[src/rtl/shift_deserializer_if.sv]
// Serial receive link plus word-holding handshake between the link driver and the deserializer.
// The master drives the bit stream and the consumer ack; the slave returns the assembled word.
interface shift_deserializer_if #(
  parameter int DATA_WIDTH = 8
);
  localparam int CNT_WIDTH = $clog2(DATA_WIDTH);

  logic                  serial_in;
  logic                  enable;
  logic                  clear;
  logic                  data_ack;
  logic [DATA_WIDTH-1:0] data_out;
  logic                  data_valid;
  logic                  overrun;
  logic                  busy;
  logic [CNT_WIDTH-1:0]  bit_count;

  modport master (
    output serial_in, enable, clear, data_ack,
    input  data_out, data_valid, overrun, busy, bit_count
  );

  modport slave (
    input  serial_in, enable, clear, data_ack,
    output data_out, data_valid, overrun, busy, bit_count
  );
endinterface

[src/rtl/shift_deserializer.sv]
// MSB-first serial-to-parallel receiver; word is valid on the edge sampling its last bit.
// No backpressure on the link: a word completing while the holding register is full is dropped and flagged.
module shift_deserializer #(
  parameter int DATA_WIDTH = 8
) (
  input logic               clk,
  input logic               reset,
  shift_deserializer_if.slave bus
);
  localparam int CNT_WIDTH = $clog2(DATA_WIDTH);
  localparam logic [CNT_WIDTH-1:0] LAST_BIT = CNT_WIDTH'(DATA_WIDTH - 1);

  // Only DATA_WIDTH-1 bits need storing: the final bit goes straight from serial_in into the word.
  logic [DATA_WIDTH-2:0] shift_reg;
  logic [CNT_WIDTH-1:0]  bit_count;
  logic [DATA_WIDTH-1:0] data_out;
  logic                  data_valid;
  logic                  overrun;

  logic                  shift_en;
  logic                  word_done;
  logic [DATA_WIDTH-1:0] word;

  assign shift_en  = bus.enable && !bus.clear;
  assign word_done = shift_en && (bit_count == LAST_BIT);
  assign word      = {shift_reg, bus.serial_in};

  always_ff @(posedge clk or negedge reset) begin
    if (!reset) begin
      shift_reg <= '0;
      bit_count <= '0;
    end else if (bus.clear) begin
      shift_reg <= '0;
      bit_count <= '0;
    end else if (word_done) begin
      shift_reg <= '0;
      bit_count <= '0;
    end else if (shift_en) begin
      shift_reg <= word[DATA_WIDTH-2:0];
      bit_count <= bit_count + 1'b1;
    end
  end

  // Handshake path runs independently of clear; completion cannot coincide with clear.
  always_ff @(posedge clk or negedge reset) begin
    if (!reset) begin
      data_out   <= '0;
      data_valid <= 1'b0;
      overrun    <= 1'b0;
    end else begin
      if (word_done) begin
        if (!data_valid || bus.data_ack) begin
          data_out   <= word;
          data_valid <= 1'b1;
        end else begin
          overrun <= 1'b1;
        end
      end else if (bus.data_ack) begin
        data_valid <= 1'b0;
      end

      if (bus.clear) begin
        overrun <= 1'b0;
      end
    end
  end

  assign bus.data_out   = data_out;
  assign bus.data_valid = data_valid;
  assign bus.overrun    = overrun;
  assign bus.bit_count  = bit_count;
  assign bus.busy       = (bit_count != '0);
endmodule

[src/flat_wrapper.sv]
// flat-port wrapper written by rule: the top's interface ports become plain ports
module shift_deserializer_flat 
#(
  parameter int DATA_WIDTH = 8
)
  (clk, reset, bus_serial_in, bus_enable, bus_clear, bus_data_ack, bus_data_out, bus_data_valid, bus_overrun, bus_busy, bus_bit_count);
  shift_deserializer_if #(.DATA_WIDTH(DATA_WIDTH)) bus_i ();
  input logic clk;
  input logic reset;
  input wire logic [$bits(bus_i.serial_in)-1:0] bus_serial_in;
  input wire logic [$bits(bus_i.enable)-1:0] bus_enable;
  input wire logic [$bits(bus_i.clear)-1:0] bus_clear;
  input wire logic [$bits(bus_i.data_ack)-1:0] bus_data_ack;
  output wire logic [$bits(bus_i.data_out)-1:0] bus_data_out;
  output wire logic [$bits(bus_i.data_valid)-1:0] bus_data_valid;
  output wire logic [$bits(bus_i.overrun)-1:0] bus_overrun;
  output wire logic [$bits(bus_i.busy)-1:0] bus_busy;
  output wire logic [$bits(bus_i.bit_count)-1:0] bus_bit_count;
  assign bus_i.serial_in = bus_serial_in;
  assign bus_i.enable = bus_enable;
  assign bus_i.clear = bus_clear;
  assign bus_i.data_ack = bus_data_ack;
  assign bus_data_out = bus_i.data_out;
  assign bus_data_valid = bus_i.data_valid;
  assign bus_overrun = bus_i.overrun;
  assign bus_busy = bus_i.busy;
  assign bus_bit_count = bus_i.bit_count;
  shift_deserializer #(.DATA_WIDTH(DATA_WIDTH)) u_core (.clk(clk), .reset(reset), .bus(bus_i));
endmodule
[config.mk]
export PLATFORM = ihp-sg13g2
export DESIGN_NAME = shift_deserializer_flat
export DESIGN_NICKNAME = d
export VERILOG_FILES = /design/src/rtl/shift_deserializer_if.sv /design/src/rtl/shift_deserializer.sv /design/src/flat_wrapper.sv
export SDC_FILE = /design/constraint.sdc
export NUM_CORES = 1
export LEC_CHECK = 0
export ABC_CLOCK_PERIOD_IN_PS = 1400
export BUFFER_PORTS_ARGS = -buffer_cell sg13g2_buf_1
export CORE_AREA = 20 20 83 86
export DETAILED_ROUTE_END_ITERATION = 12
export DIE_AREA = 0 0 103 106
export GPL_TIMING_DRIVEN = 1
export PLACE_DENSITY = 0.62
export SYNTH_ARGS = -nofsm -noshare
export SYNTH_HDL_FRONTEND = slang
export SYNTH_SLANG_ARGS = --single-unit
[constraint.sdc]
create_clock -name clk -period 1.4 [get_ports clk]
set_clock_uncertainty 0.05 [all_clocks]
set_input_delay 0.07 -clock clk [delete_from_list [all_inputs] [get_ports clk]]
set_output_delay 0.07 -clock clk [all_outputs]
set_load 0.05 [all_outputs]
## Yosys cells after proc, flatten, opt, wreduce, memory -nomap -nowiden

Cells that the tools add are included.

- Bits in registers: 20

- Add/sub/neg operators: 1
- Equality and inequality tests: 3
- Muxes and demuxes: 12
- Reduce and logical (&&, ||, !) cells: 12

Operators with widths:

| cell | count |
|---|---|
| 7-bit 2-to-1 mux | 3 |
| 3-bit 2-to-1 mux | 3 |
| 1-bit 2-to-1 mux | 6 |
| 2-bit AND reduction | 3 |
| 3-bit nonzero test | 2 |
| 2-bit != test (second input constant) | 2 |
| 2-bit nonzero test | 2 |
| 3-bit by 1-bit adder with 3-bit output (second input constant) | 1 |
| 3-bit == test (second input constant) | 1 |
| 1-bit logical AND | 2 |
| 1-bit logical NOT | 2 |
| 1-bit logical OR | 1 |

## Depth between registers and ports, before layout

Gate-level depths: netlist (run 1).

- Depth in word-level cells: 5
- Mapped depth: 3
- Depth with buffers taken out: 3

## Least setup slack after synthesis (run 1)

No wires, ideal clock.

- Path type: reg2reg
- From: register u_core.bit_count[0], in the netlist u_core.bus.bit_count[0]
- To: register u_core.data_out[0], in the netlist u_core.bus.data_out[0]
- Setup time: 0.123 ns
- Arrival: 1.064 ns
- Path slack: 0.163 ns
- Cell stages (with the launch flop): 4
- Path buffers: 0
- Clock period less this slack: 1.237 ns
- Cells stage by stage: dfrbpq_1 -> nand3_1 -> nor3_2 -> mux2_1

- Word-level cells in the longest chain between the ends: 3

Ends and longest elaborated chain:

| item | RTL line | text |
|---|---|---|
| start: declaration | shift_deserializer.sv:15 | `logic [CNT_WIDTH-1:0] bit_count;` |
| start signal: assignment | shift_deserializer.sv:40 | `bit_count <= bit_count + 1'b1;` |
| 3-bit == test | shift_deserializer.sv:25 | `assign word_done = shift_en && (bit_count == LAST_BIT);` |
| 1-bit logical AND | shift_deserializer.sv:25 |  |
| 2-bit AND reduction (no line) | n/a |  |
| end signal: assignment | shift_deserializer.sv:53 | `data_out <= word;` |
| end: declaration | shift_deserializer.sv:16 | `logic [DATA_WIDTH-1:0] data_out;` |

Every way passes these cells.
A chain may end at the register's enable or synchronous reset.

## Final worst setup path (run 1)

- From: register u_core.bit_count[0], in the netlist u_core.bus.bit_count[0]
- To: register u_core.data_out[3], in the netlist u_core.bus.data_out[3]

The elaborated chain is that of the path after synthesis.

==> impl_metrics.json, run 1 <==
{
  "outcome": "complete, no violations",
  "first_iter_violations": 43,
  "place_congestion": 0.5194,
  "synth_fp_nets": 76,
  "drv_fanout": 0,
  "tns_ns": 0,
  "holdWs_ns": 0.02615,
  "min_delay_path_depth": 3,
  "r2r-start": "u_core.bus.bit_count[0]",
  "grt_pass1_vias": 589,
  "vias": 519,
  "cp.arrival_ns": 1.08,
  "maxCapViolations": 0,
  "setup_viol": 0,
  "r2r_end": "u_core.bus.data_out[3]",
  "synthesis.instances": 70,
  "htreeDepth": 2,
  "hold_class": "primary input to register",
  "core_area_sq_um": 3774,
  "post-route-period-util": 0.7551,
  "grt_max_degree": 9,
  "portBuffers": 19,
  "io_pins": 20,
  "layout-drive-gt1-share": 0.07216,
  "start_util": 0.3928,
  "antenna_found_initial": 0,
  "power.density_nw_per_um2": 607.1,
  "clk_pin_slew_ns": 0.05,
  "drt-wirelength-per-cell_microns": 23.38,
  "num_tap_cells": 0,
  "final_nets": 105,
  "num_rows": 16,
  "vias_per_cell": 5.351,
  "clock_latency_ns": 0.19,
  "period_minus_slack_ns": 1.057,
  "critPathCaptureType": "register",
  "required_ns": 1.43,
  "slew_viol_final": 0,
  "holdPathEnd": "u_core.shift_reg[0]",
  "wl_metal3_mm": 1.064,
  "drt_wl_total_mm": 2.268,
  "ir_worst_vdd_uv": 2084,
  "ys_ff_latch": 20,
  "tritoncts": "done",
  "metal2_length_mm": 1.197,
  "dieArea_sq_um": 10920,
  "cts-resized-gates": 0,
  "ys_warn_count": 1,
  "final_antenna_net_count": 0,
  "grt_use_total": 0.03266,
  "wl_metal4_microns": 5,
  "worst_setup_path_start_kind": "register",
  "seq_area_frac_synth": 0.6610,
  "cp_max_fo": 8,
  "worst_slew_pin_slew_ns": 0.2979,
  "holdBufCountCts": 0,
  "min-delay-start": "bus_serial_in",
  "die_w_microns": 103,
  "diodes": 0,
  "cts_setup_buffers": 0,
  "largest_reg_flops": 8,
  "place_hpwl_mm": 1.757,
  "grt-ovfl-total": 0,
  "rsz0062_at_grt": "false",
  "ff2ff_path_depth": 4,
  "dieHeight_microns": 106,
  "cts_num_sinks": 20,
  "post-route-drc-count": 0,
  "grt_pass1_wl_mm": 3.614,
  "avgSynthCellArea_sq_um": 21.18,
  "syn_area_sq_um": 1482,
  "maxSlewHeadroom": 0.8812,
  "power_leakage_uw": 0.1370,
  "drtPass1Iterations": 2,
  "cts_inserted_buffers": 5,
  "yosysUniqueCellTypes": 14,
  "hold_viol": 0,
  "reg2reg_slack_ns": 0.34,
  "clock_path_buffers": 2,
  "syn2layout_area_growth_pct": 13.95,
  "cts_root_buf": "buf_2",
  "criticalPathCategory": "register to register",
  "max_freq_mhz": 946.0
}
## cell usage after synthesis
cell | instances | share of area
nand2_1 | 8 | 0.039
nor2b_1 | 1 | 0.0061
mux2_1 | 8 | 0.098
xor2_1 | 2 | 0.020
o21ai_1 | 8 | 0.049
or3_1 | 2 | 0.017
nand3_1 | 2 | 0.012
nor2_1 | 4 | 0.020
nand2b_1 | 3 | 0.018
a21oi_1 | 1 | 0.0061
dfrbpq_1 | 20 | 0.66
nor3_2 | 1 | 0.011
xnor2_1 | 1 | 0.0098
inv_1 | 9 | 0.033
## power breakdown
group | internal [uW] | switching, uW | total [uW]
clock | 70.9 | 111 | 182
sequential | 780 | 6.68 | 787
combinational | 15.3 | 41.5 | 56.8
total | 866 | 159 | 1030
## worst max-delay path: stages, from the launching register on
cell and delay, ns:
dfrbpq_1 0.25, nand3_1 0.18, nor3_2 0.12, buf_2 0.16, mux2_1 0.18
## stage by stage
| step | instance area (sq um) | cells | utilization | total power, uW | setup slack (ns) |
|---|---|---|---|---|---|
| floorplan | 1482 | 70 | - | 832.7 | 0.1631 |
| global placement | 1644 | 92 | 0.4356 | 855.9 | 0.3771 |
| detailed placement | 1644 | 92 | 0.4356 | 856.8 | 0.3530 |
| CTS | 1689 | 97 | 0.4476 | 1033 | 0.3344 |
| global route | 1689 | 97 | 0.4476 | 1056 | 0.2647 |
| finish | 1689 | 97 | 0.4476 | 1025 | 0.3429 |
## cells in the final DEF, fill, tap and decap left out
master    instances
inv_1             9
dfrbpq_1         20
nand2_1           8
nand2b_1          3
mux2_1            8
nor3_2            1
nor2_1            4
buf_1            21
or3_1             2
nand3_1           2
xnor2_1           1
xor2_1            2
buf_2             6
nor2b_1           1
o21ai_1           8
a21oi_1           1
## metal layers
| metal | up-vias | track usage | part of all wire |
|---|---|---|---|
| Metal2 | 215 | 0.07678 | 0.53 |
| Metal3 | 4 | 0.05662 | 0.47 |
| Metal4 | 0 | 0 | 0.0022 |
| Metal1 | 300 | - | - |
| Metal5 | - | 0 | 0 |
## final cells by class
cell class,count,area (sq um)
repair buffers,22,161.5
inverters,9,48.99
fillers,224,2085
flip-flops and latches,20,979.8
multi-input cells,41,453.6
clock buffers,5,45.36
## worst max-delay path by stage
stage / slack, ns / end / start
global route: 0.26 / u_core.bus.data_out[4] / u_core.bus.bit_count[1]
finish: 0.34 / u_core.bus.data_out[3] / u_core.bus.bit_count[0]
floorplan: 0.16 / u_core.bus.data_out[0] / u_core.bus.bit_count[0]
global placement: 0.38 / u_core.bus.data_out[3] / u_core.bus.bit_count[0]
detailed placement: 0.35 / u_core.bus.data_out[0] / u_core.bus.bit_count[0]
CTS: 0.33 / u_core.bus.data_out[3] / u_core.bus.bit_count[0]
## logic make-up after synthesis
logic type      synth area share
flops                     0.6610
buf+inv                  0.03305
simple gates              0.1236
compound gates           0.05508
xor+xnor                 0.02938
mux                      0.09792
No activity file was read; power rests on OpenSTA's default activity.
==> run 2, diff against run 1 <==
--- a/config.mk
+++ b/config.mk
@@ -5,13 +5,14 @@
 export SDC_FILE = /design/constraint.sdc
 export NUM_CORES = 1
 export LEC_CHECK = 0
-export ABC_CLOCK_PERIOD_IN_PS = 1400
+export ABC_AREA = 1
+export ABC_CLOCK_PERIOD_IN_PS = 1000
 export BUFFER_PORTS_ARGS = -buffer_cell sg13g2_buf_1
-export CORE_AREA = 20 20 83 86
+export CORE_MARGIN = 20
+export CORE_UTILIZATION = 40
 export DETAILED_ROUTE_END_ITERATION = 12
-export DIE_AREA = 0 0 103 106
 export GPL_TIMING_DRIVEN = 1
-export PLACE_DENSITY = 0.62
+export PLACE_DENSITY = 0.64
 export SYNTH_ARGS = -nofsm -noshare
 export SYNTH_HDL_FRONTEND = slang
 export SYNTH_SLANG_ARGS = --single-unit
==> constraint.sdc (replaced) <==
create_clock -name clk -period 1 [get_ports clk]
set_clock_uncertainty 0.05 [all_clocks]
set_input_delay 0.05 -clock clk [delete_from_list [all_inputs] [get_ports clk]]
set_output_delay 0.05 -clock clk [all_outputs]
set_load 0.05 [all_outputs]
==> run 2 against run 1 <==
Effect of this change: die area shrank 3.0%; total power grew 43%; maximum frequency grew 21%; global-route usage grew 0.53 points; worst setup slack lost 0.22 ns; sequential cell count is the same; register-to-register slack lost 0.22 ns; sequential share of layout area shrank 5.0 points; cell area grew 10%; clock power grew 68%; synthesized cell count grew 34%; routed wire length grew 12%; critical path type unchanged; critical endpoint is now u_core.bus.data_out[2]; largest cell class unchanged; highest routed layer is now Metal3.
==> impl_metrics.json, run 2 <==
{
  "outcome": "complete, no violations",
  "io_pins": 20,
  "grt_pass1_wl_mm": 4.291,
  "maxSlewHeadroom": 0.9077,
  "synth_ff_type": "dfrbpq_1",
  "cts_setup_buffers": 0,
  "antenna_found_initial": 0,
  "tns_ns": 0,
  "metal3_usage": 0.05448,
  "syn2layout_area_growth_pct": 17.55,
  "yosysMostFrequentCell": "nand2_1",
  "cts_num_sinks": 20,
  "place_hpwl_mm": 2.051,
  "ir_worst_vdd_uv": 6007,
  "syn_area_sq_um": 1582,
  "ys_ff_latch": 20,
  "clock_latency_ns": 0.19,
  "maxCapViolations": 0,
  "reg2reg_slack_ns": 0.13,
  "place_congestion": 0.4616,
  "synth.area.top_cells": "dfrbpq_1 62%, nand2_1 12%, nand4_1 5.5%",
  "yosys.area.top_type": "dfrbpq_1",
  "criticalPathCategory": "register to register",
  "yosys.area.top_type_share": 0.6193,
  "synth_common_cells": "27 x nand2_1, 20 x dfrbpq_1, 14 x inv_1",
  "grtUsagemetal4": 0,
  "path_cells": "nand2_2 > nor2b_2 > buf_1 > nand4_1 > nand2_1",
  "post-route-cell-area_sq_um": 1860,
  "clock_path_buffers": 2,
  "worst_slew_pin_slew_ns": 0.2316,
  "first_iter_violations": 46,
  "grt_pass1_vias": 700,
  "r2r-start": "u_core.bus.bit_count[1]",
  "num_tap_cells": 0,
  "power_leakage_uw": 0.1102,
  "drt-wirelength-per-cell_microns": 19.91,
  "drv_fanout": 0,
  "die_w_microns": 102.9,
  "dieHeight_microns": 102.9,
  "tritoncts": "done",
  "critPathCaptureType": "register",
  "period_minus_slack_ns": 0.8724,
  "htreeDepth": 2,
  "dieArea_sq_um": 10590,
  "hold_class": "primary input to register",
  "synthesis.instances": 94,
  "holdPathEnd": "u_core.bus.data_valid",
  "yosysUniqueCellTypes": 15,
  "cts_root_buf": "buf_2",
  "r2r_end": "u_core.bus.data_out[2]",
  "drtPass1Iterations": 4,
  "vias_per_cell": 5.266,
  "setup_viol": 0,
  "start_util": 0.4472,
  "cp_max_fo": 8,
  "synth_fp_nets": 100,
  "min-delay-start": "bus_data_ack",
  "rsz0062_at_grt": "false",
  "final.fill_count": 215,
  "ff2ff_path_depth": 5,
  "grt_max_degree": 9,
  "post-route-period-util": 0.8724,
  "layout-drive-gt1-share": 0.09375,
  "avgSynthCellArea_sq_um": 16.83,
  "portBuffers": 19,
  "worst_setup_path_start_kind": "register",
  "cts_inserted_buffers": 5,
  "hold_viol": 0,
  "clk_pin_slew_ns": 0.06,
  "layout_common_cells": "30 x buf_1, 27 x nand2_1, 17 x dfrbpq_1",
  "power.density_nw_per_um2": 789.4,
  "required_ns": 1.02,
  "diodes": 0,
  "grt_util_metal2": 0.1036,
  "num_rows": 15,
  "drt_wl_total_mm": 2.549,
  "largest_reg_flops": 8,
  "final_antenna_net_count": 0,
  "final_nets": 133,
  "seq_area_frac_synth": 0.6193,
  "critical_path.max_stage_delay_ns": 0.22,
  "post-route-drc-count": 0,
  "max_freq_mhz": 1146,
  "ys_warn_count": 1,
  "cp.arrival_ns": 0.90,
  "busiest_layer": "Metal2",
  "crit_slowest_cell": "dfrbpq_2",
  "min_delay_path_depth": 4,
  "grt-ovfl-total": 0,
  "grt_use_total": 0.03792,
  "core_area_sq_um": 3538,
  "vias": 674,
  "slew_viol_final": 0,
  "dpl_cell_area_sq_um": 1760,
  "layout_commonest_cell": "buf_1"
}
run 2: cell types whose count changed after synthesis, sizes merged:
cell and change:
a21oi +2, a22oi +1, buf +4, inv +5, mux2 -7, nand2 +21
nand2b -3, nand3 +1, nand4 +8, nor2 -2, nor3 -1, or3 -2
xnor2 -1, xor2 -2
run 2: repair_timing:
item,CTS,global route
resized for setup,0,0
hold buffers,2,0
hold endpoints to repair,2,0
setup endpoints to repair,0,0
run 2: final cells by class:
| class | count | area, sq um | area share |
|---|---|---|---|
| Clock buffer | 8 | 67.13 | 0.03610 |
| Inverter | 14 | 76.20 | 0.04098 |
| Multi-Input combinational cell | 56 | 488.1 | 0.2624 |
| Sequential cell | 20 | 985.2 | 0.5298 |
| Timing Repair Buffer | 30 | 243.1 | 0.1307 |
run 2: layer usage:
metal	wire length, microns	vias up
Metal1	-	384
Metal2	1488	290
Metal3	1060	0
Metal4	0	0
Metal5	0	-
run 2: power by group:
part           total (uW)  switching [uW]  internal [uW]
Clock                 305             172            133
Combinational        70.7            48.9           21.7
Sequential           1090            5.96           1090
run 2: stage by stage:
| stage | util | total power (uW) | cells | setup WS (ns) | hold WS (ns) |
|---|---|---|---|---|---|
| 6_report | 0.5256 | 1468 | 128 | 0.1276 | 0.03204 |
| 5_1_grt | 0.5256 | 1509 | 128 | 0.02597 | 0.03234 |
| 4_1_cts | 0.5256 | 1478 | 128 | 0.1153 | 0.03352 |
| 3_5_place_dp | 0.4974 | 1179 | 118 | 0.1361 | 0.1421 |
| 3_3_place_gp | 0.4974 | 1179 | 118 | 0.1525 | 0.1422 |
| 2_1_floorplan | - | 1150 | 94 | 0.06765 | 0.05272 |
run 2: cell families after synthesis:
group / count (synthesis) / synth area share
AO/OA/AOI/OAI: 12 / 0.06993
buffers and inverters: 18 / 0.07225
flip-flops: 20 / 0.6193
multiplexers: 1 / 0.01147
AND/OR/NAND/NOR: 43 / 0.2271
run 2: critical path, delay by kind of cell (launching register included):
kind          cells  cell delay [ns]
simple gates      4             0.33
flops             1             0.22
buf+inv           1             0.15
run 2: how the worst max path moves through the flow:
stage	slack, ns	to	startpoint
after floorplan	0.07	u_core.bus.data_out[1]	u_core.bus.bit_count[1]
after detailed placement	0.14	u_core.bus.data_out[3]	u_core.bus.bit_count[1]
after global routing	0.03	u_core.bus.data_out[3]	u_core.bus.bit_count[0]
after CTS	0.12	u_core.bus.data_out[2]	u_core.bus.bit_count[0]
final	0.13	u_core.bus.data_out[2]	u_core.bus.bit_count[1]
after global placement	0.15	u_core.shift_reg[5]	bus_enable
==> run 3, diff against run 2 <==
--- a/config.mk
+++ b/config.mk
@@ -9,10 +9,10 @@
 export ABC_CLOCK_PERIOD_IN_PS = 1000
 export BUFFER_PORTS_ARGS = -buffer_cell sg13g2_buf_1
 export CORE_MARGIN = 20
-export CORE_UTILIZATION = 40
+export CORE_UTILIZATION = 36
 export DETAILED_ROUTE_END_ITERATION = 12
 export GPL_TIMING_DRIVEN = 1
-export PLACE_DENSITY = 0.64
+export PLACE_DENSITY = 0.58
 export SYNTH_ARGS = -nofsm -noshare
 export SYNTH_HDL_FRONTEND = slang
 export SYNTH_SLANG_ARGS = --single-unit
==> run 3 against run 2 <==
Effect of this change: die area increased by 6.7%; sequential share of layout area rose by 0.052 points; combinational power rose by 1%; clock-buffer cell count is the same; total power up 0.28%; core utilization down 5.8 points; largest cell class unchanged.
==> impl_metrics.json, run 3 (same netlist as run 2, synthesis figures left out) <==
{
  "grt_max_degree": 9,
  "cts_num_sinks": 20,
  "min_delay_path_depth": 4,
  "post-route-period-util": 0.8672,
  "path_cells": "nand2_2 > nor2b_2 > buf_1 > nand4_1 > nand2_1",
  "diodes": 0,
  "critPathCaptureType": "register",
  "layout-drive-gt1-share": 0.1094,
  "antenna_found_initial": 0,
  "vias_per_cell": 5.344,
  "cp.arrival_ns": 0.90,
  "swShare": 0.1567,
  "reg2reg_slack_ns": 0.13,
  "clock_latency_ns": 0.20,
  "switchingPower_uw": 230.7,
  "cts_setup_buffers": 0,
  "final_antenna_net_count": 0,
  "power_leakage_uw": 0.1378,
  "syn2layout_area_growth_pct": 17.43,
  "largest_reg_flops": 8,
  "num_tap_cells": 0,
  "required_ns": 1.03,
  "cp_max_fo": 8,
  "holdBufCountCts": 2,
  "p_comb_frac": 0.049,
  "io_pins": 20,
  "slew_viol_final": 0,
  "cts_root_buf": "buf_2",
  "num_rows": 16,
  "cts-resized-gates": 0,
  "drv_fanout": 0,
  "drt-wirelength-per-cell_microns": 21.34,
  "rsz0062_at_grt": "false",
  "portBuffers": 19,
  "drt_wl_total_mm": 2.731,
  "vias": 684,
  "grt-ovfl-total": 0,
  "core_area_sq_um": 3977,
  "hold_class": "primary input to register",
  "dieHeight_microns": 106.3,
  "clock_path_buffers": 2,
  "post-route-drc-count": 0,
  "final.fill_count": 245,
  "r2r_end": "u_core.bus.data_out[5]",
  "grt_pass1_vias": 713,
  "clk_pin_slew_ns": 0.06,
  "crit_slowest_cell": "dfrbpq_2",
  "maxSlewHeadroom": 0.9113,
  "drtPass1Iterations": 4,
  "maxCapViolations": 0,
  "critical_path.max_stage_delay_ns": 0.22,
  "first_iter_violations": 27,
  "power.density_nw_per_um2": 792.4,
  "worst_setup_path_start_kind": "register",
  "metal2_length_mm": 1.533,
  "max_freq_mhz": 1153,
  "final_nets": 133,
  "crit_end": "u_core.bus.data_out[5]",
  "p_int_uw": 1241,
  "setup_viol": 0,
  "seqPwrFrac": 0.743,
  "ff2ff_path_depth": 5,
  "utilization": 0.4672,
  "cp-startpoint": "u_core.bus.bit_count[1]",
  "start_util": 0.3978,
  "grt_pass1_wl_mm": 4.550,
  "tns_ns": 0,
  "period_minus_slack_ns": 0.8672,
  "cts_inserted_buffers": 5,
  "ir_worst_vdd_uv": 4116,
  "die_w_microns": 106.3,
  "htreeDepth": 2,
  "tritoncts": "done",
  "r2r-start": "u_core.bus.bit_count[1]",
  "outcome": "complete, no violations",
  "place_hpwl_mm": 2.128,
  "grt_use_total": 0.03950,
  "worst_slew_pin_slew_ns": 0.2224,
  "criticalPathCategory": "register to register",
  "pwr-share-clk": 0.209,
  "layout_common_cells": "28 x buf_1, 27 x nand2_1, 17 x dfrbpq_1",
  "dieArea_sq_um": 11300,
  "hold_viol": 0,
  "layout_commonest_cell": "buf_1",
  "place_congestion": 0.4687,
  "wl_metal3_mm": 1.194,
  "wl_metal4_microns": 3
}
## run 3: cell count changes in the layout (fill, tap and decap cells not counted)
cell	change
buf_4	-1
buf_1	-2
buf_2	+3
## run 3: per-stage QoR
| step | total power, uW | instance area (sq um) | setup WS (ns) | std cells | hold WS, ns |
|---|---|---|---|---|---|
| floorplan | 1150 | 1588 | 0.06765 | 94 | 0.05272 |
| global placement | 1180 | 1758 | 0.1322 | 118 | 0.1402 |
| detailed placement | 1180 | 1758 | 0.09533 | 118 | 0.1415 |
| CTS | 1482 | 1858 | 0.1257 | 128 | 0.03555 |
| global route | 1519 | 1858 | 0.03499 | 128 | 0.05758 |
| finish | 1472 | 1858 | 0.1328 | 128 | 0.03376 |
## run 3: layout make-up
cell class / count / area [sq um] / share of cell area
sequential: 20 / 985.2 / 0.5303
multi-input combinational: 56 / 488.1 / 0.2627
timing repair buffer: 30 / 241.3 / 0.1299
inverter: 14 / 76.20 / 0.04102
clock buffer: 8 / 67.13 / 0.03613
## run 3: layer usage
| metal | up-vias | GRT usage | share of wire |
|---|---|---|---|
| Metal1 | 385 | - | - |
| Metal2 | 297 | 0.1072 | 0.56 |
| Metal3 | 2 | 0.05727 | 0.44 |
| Metal4 | 0 | 0 | 0.0011 |
| Metal5 | - | 0 | 0 |
## run 3: critical path, delay by kind of cell, from the launching register on
family	cells	cell delay, ns
simple gates	4	0.33
flops	1	0.22
buf+inv	1	0.15
## run 3: worst min-delay path by stage
stage | startpoint | to | slack, ns
final | bus_data_ack | u_core.bus.data_valid | 0.03
after global placement | bus_clear | u_core.bus.overrun | 0.14
after detailed placement | bus_clear | u_core.bus.overrun | 0.14
after CTS | bus_data_ack | u_core.bus.data_valid | 0.04
after floorplan | bus_clear | u_core.bus.overrun | 0.05
after global routing | reset | u_core.shift_reg[0] | 0.06
## run 3: power groups by stage
stage	combinational, uW	clock, uW	sequential, uW
5_1_grt	80.4	348	1090
2_1_floorplan	29.1	0	1120
3_3_place_gp	67.3	0	1110
3_5_place_dp	67.5	0	1110
4_1_cts	72.6	316	1090
6_report	71.5	307	1090
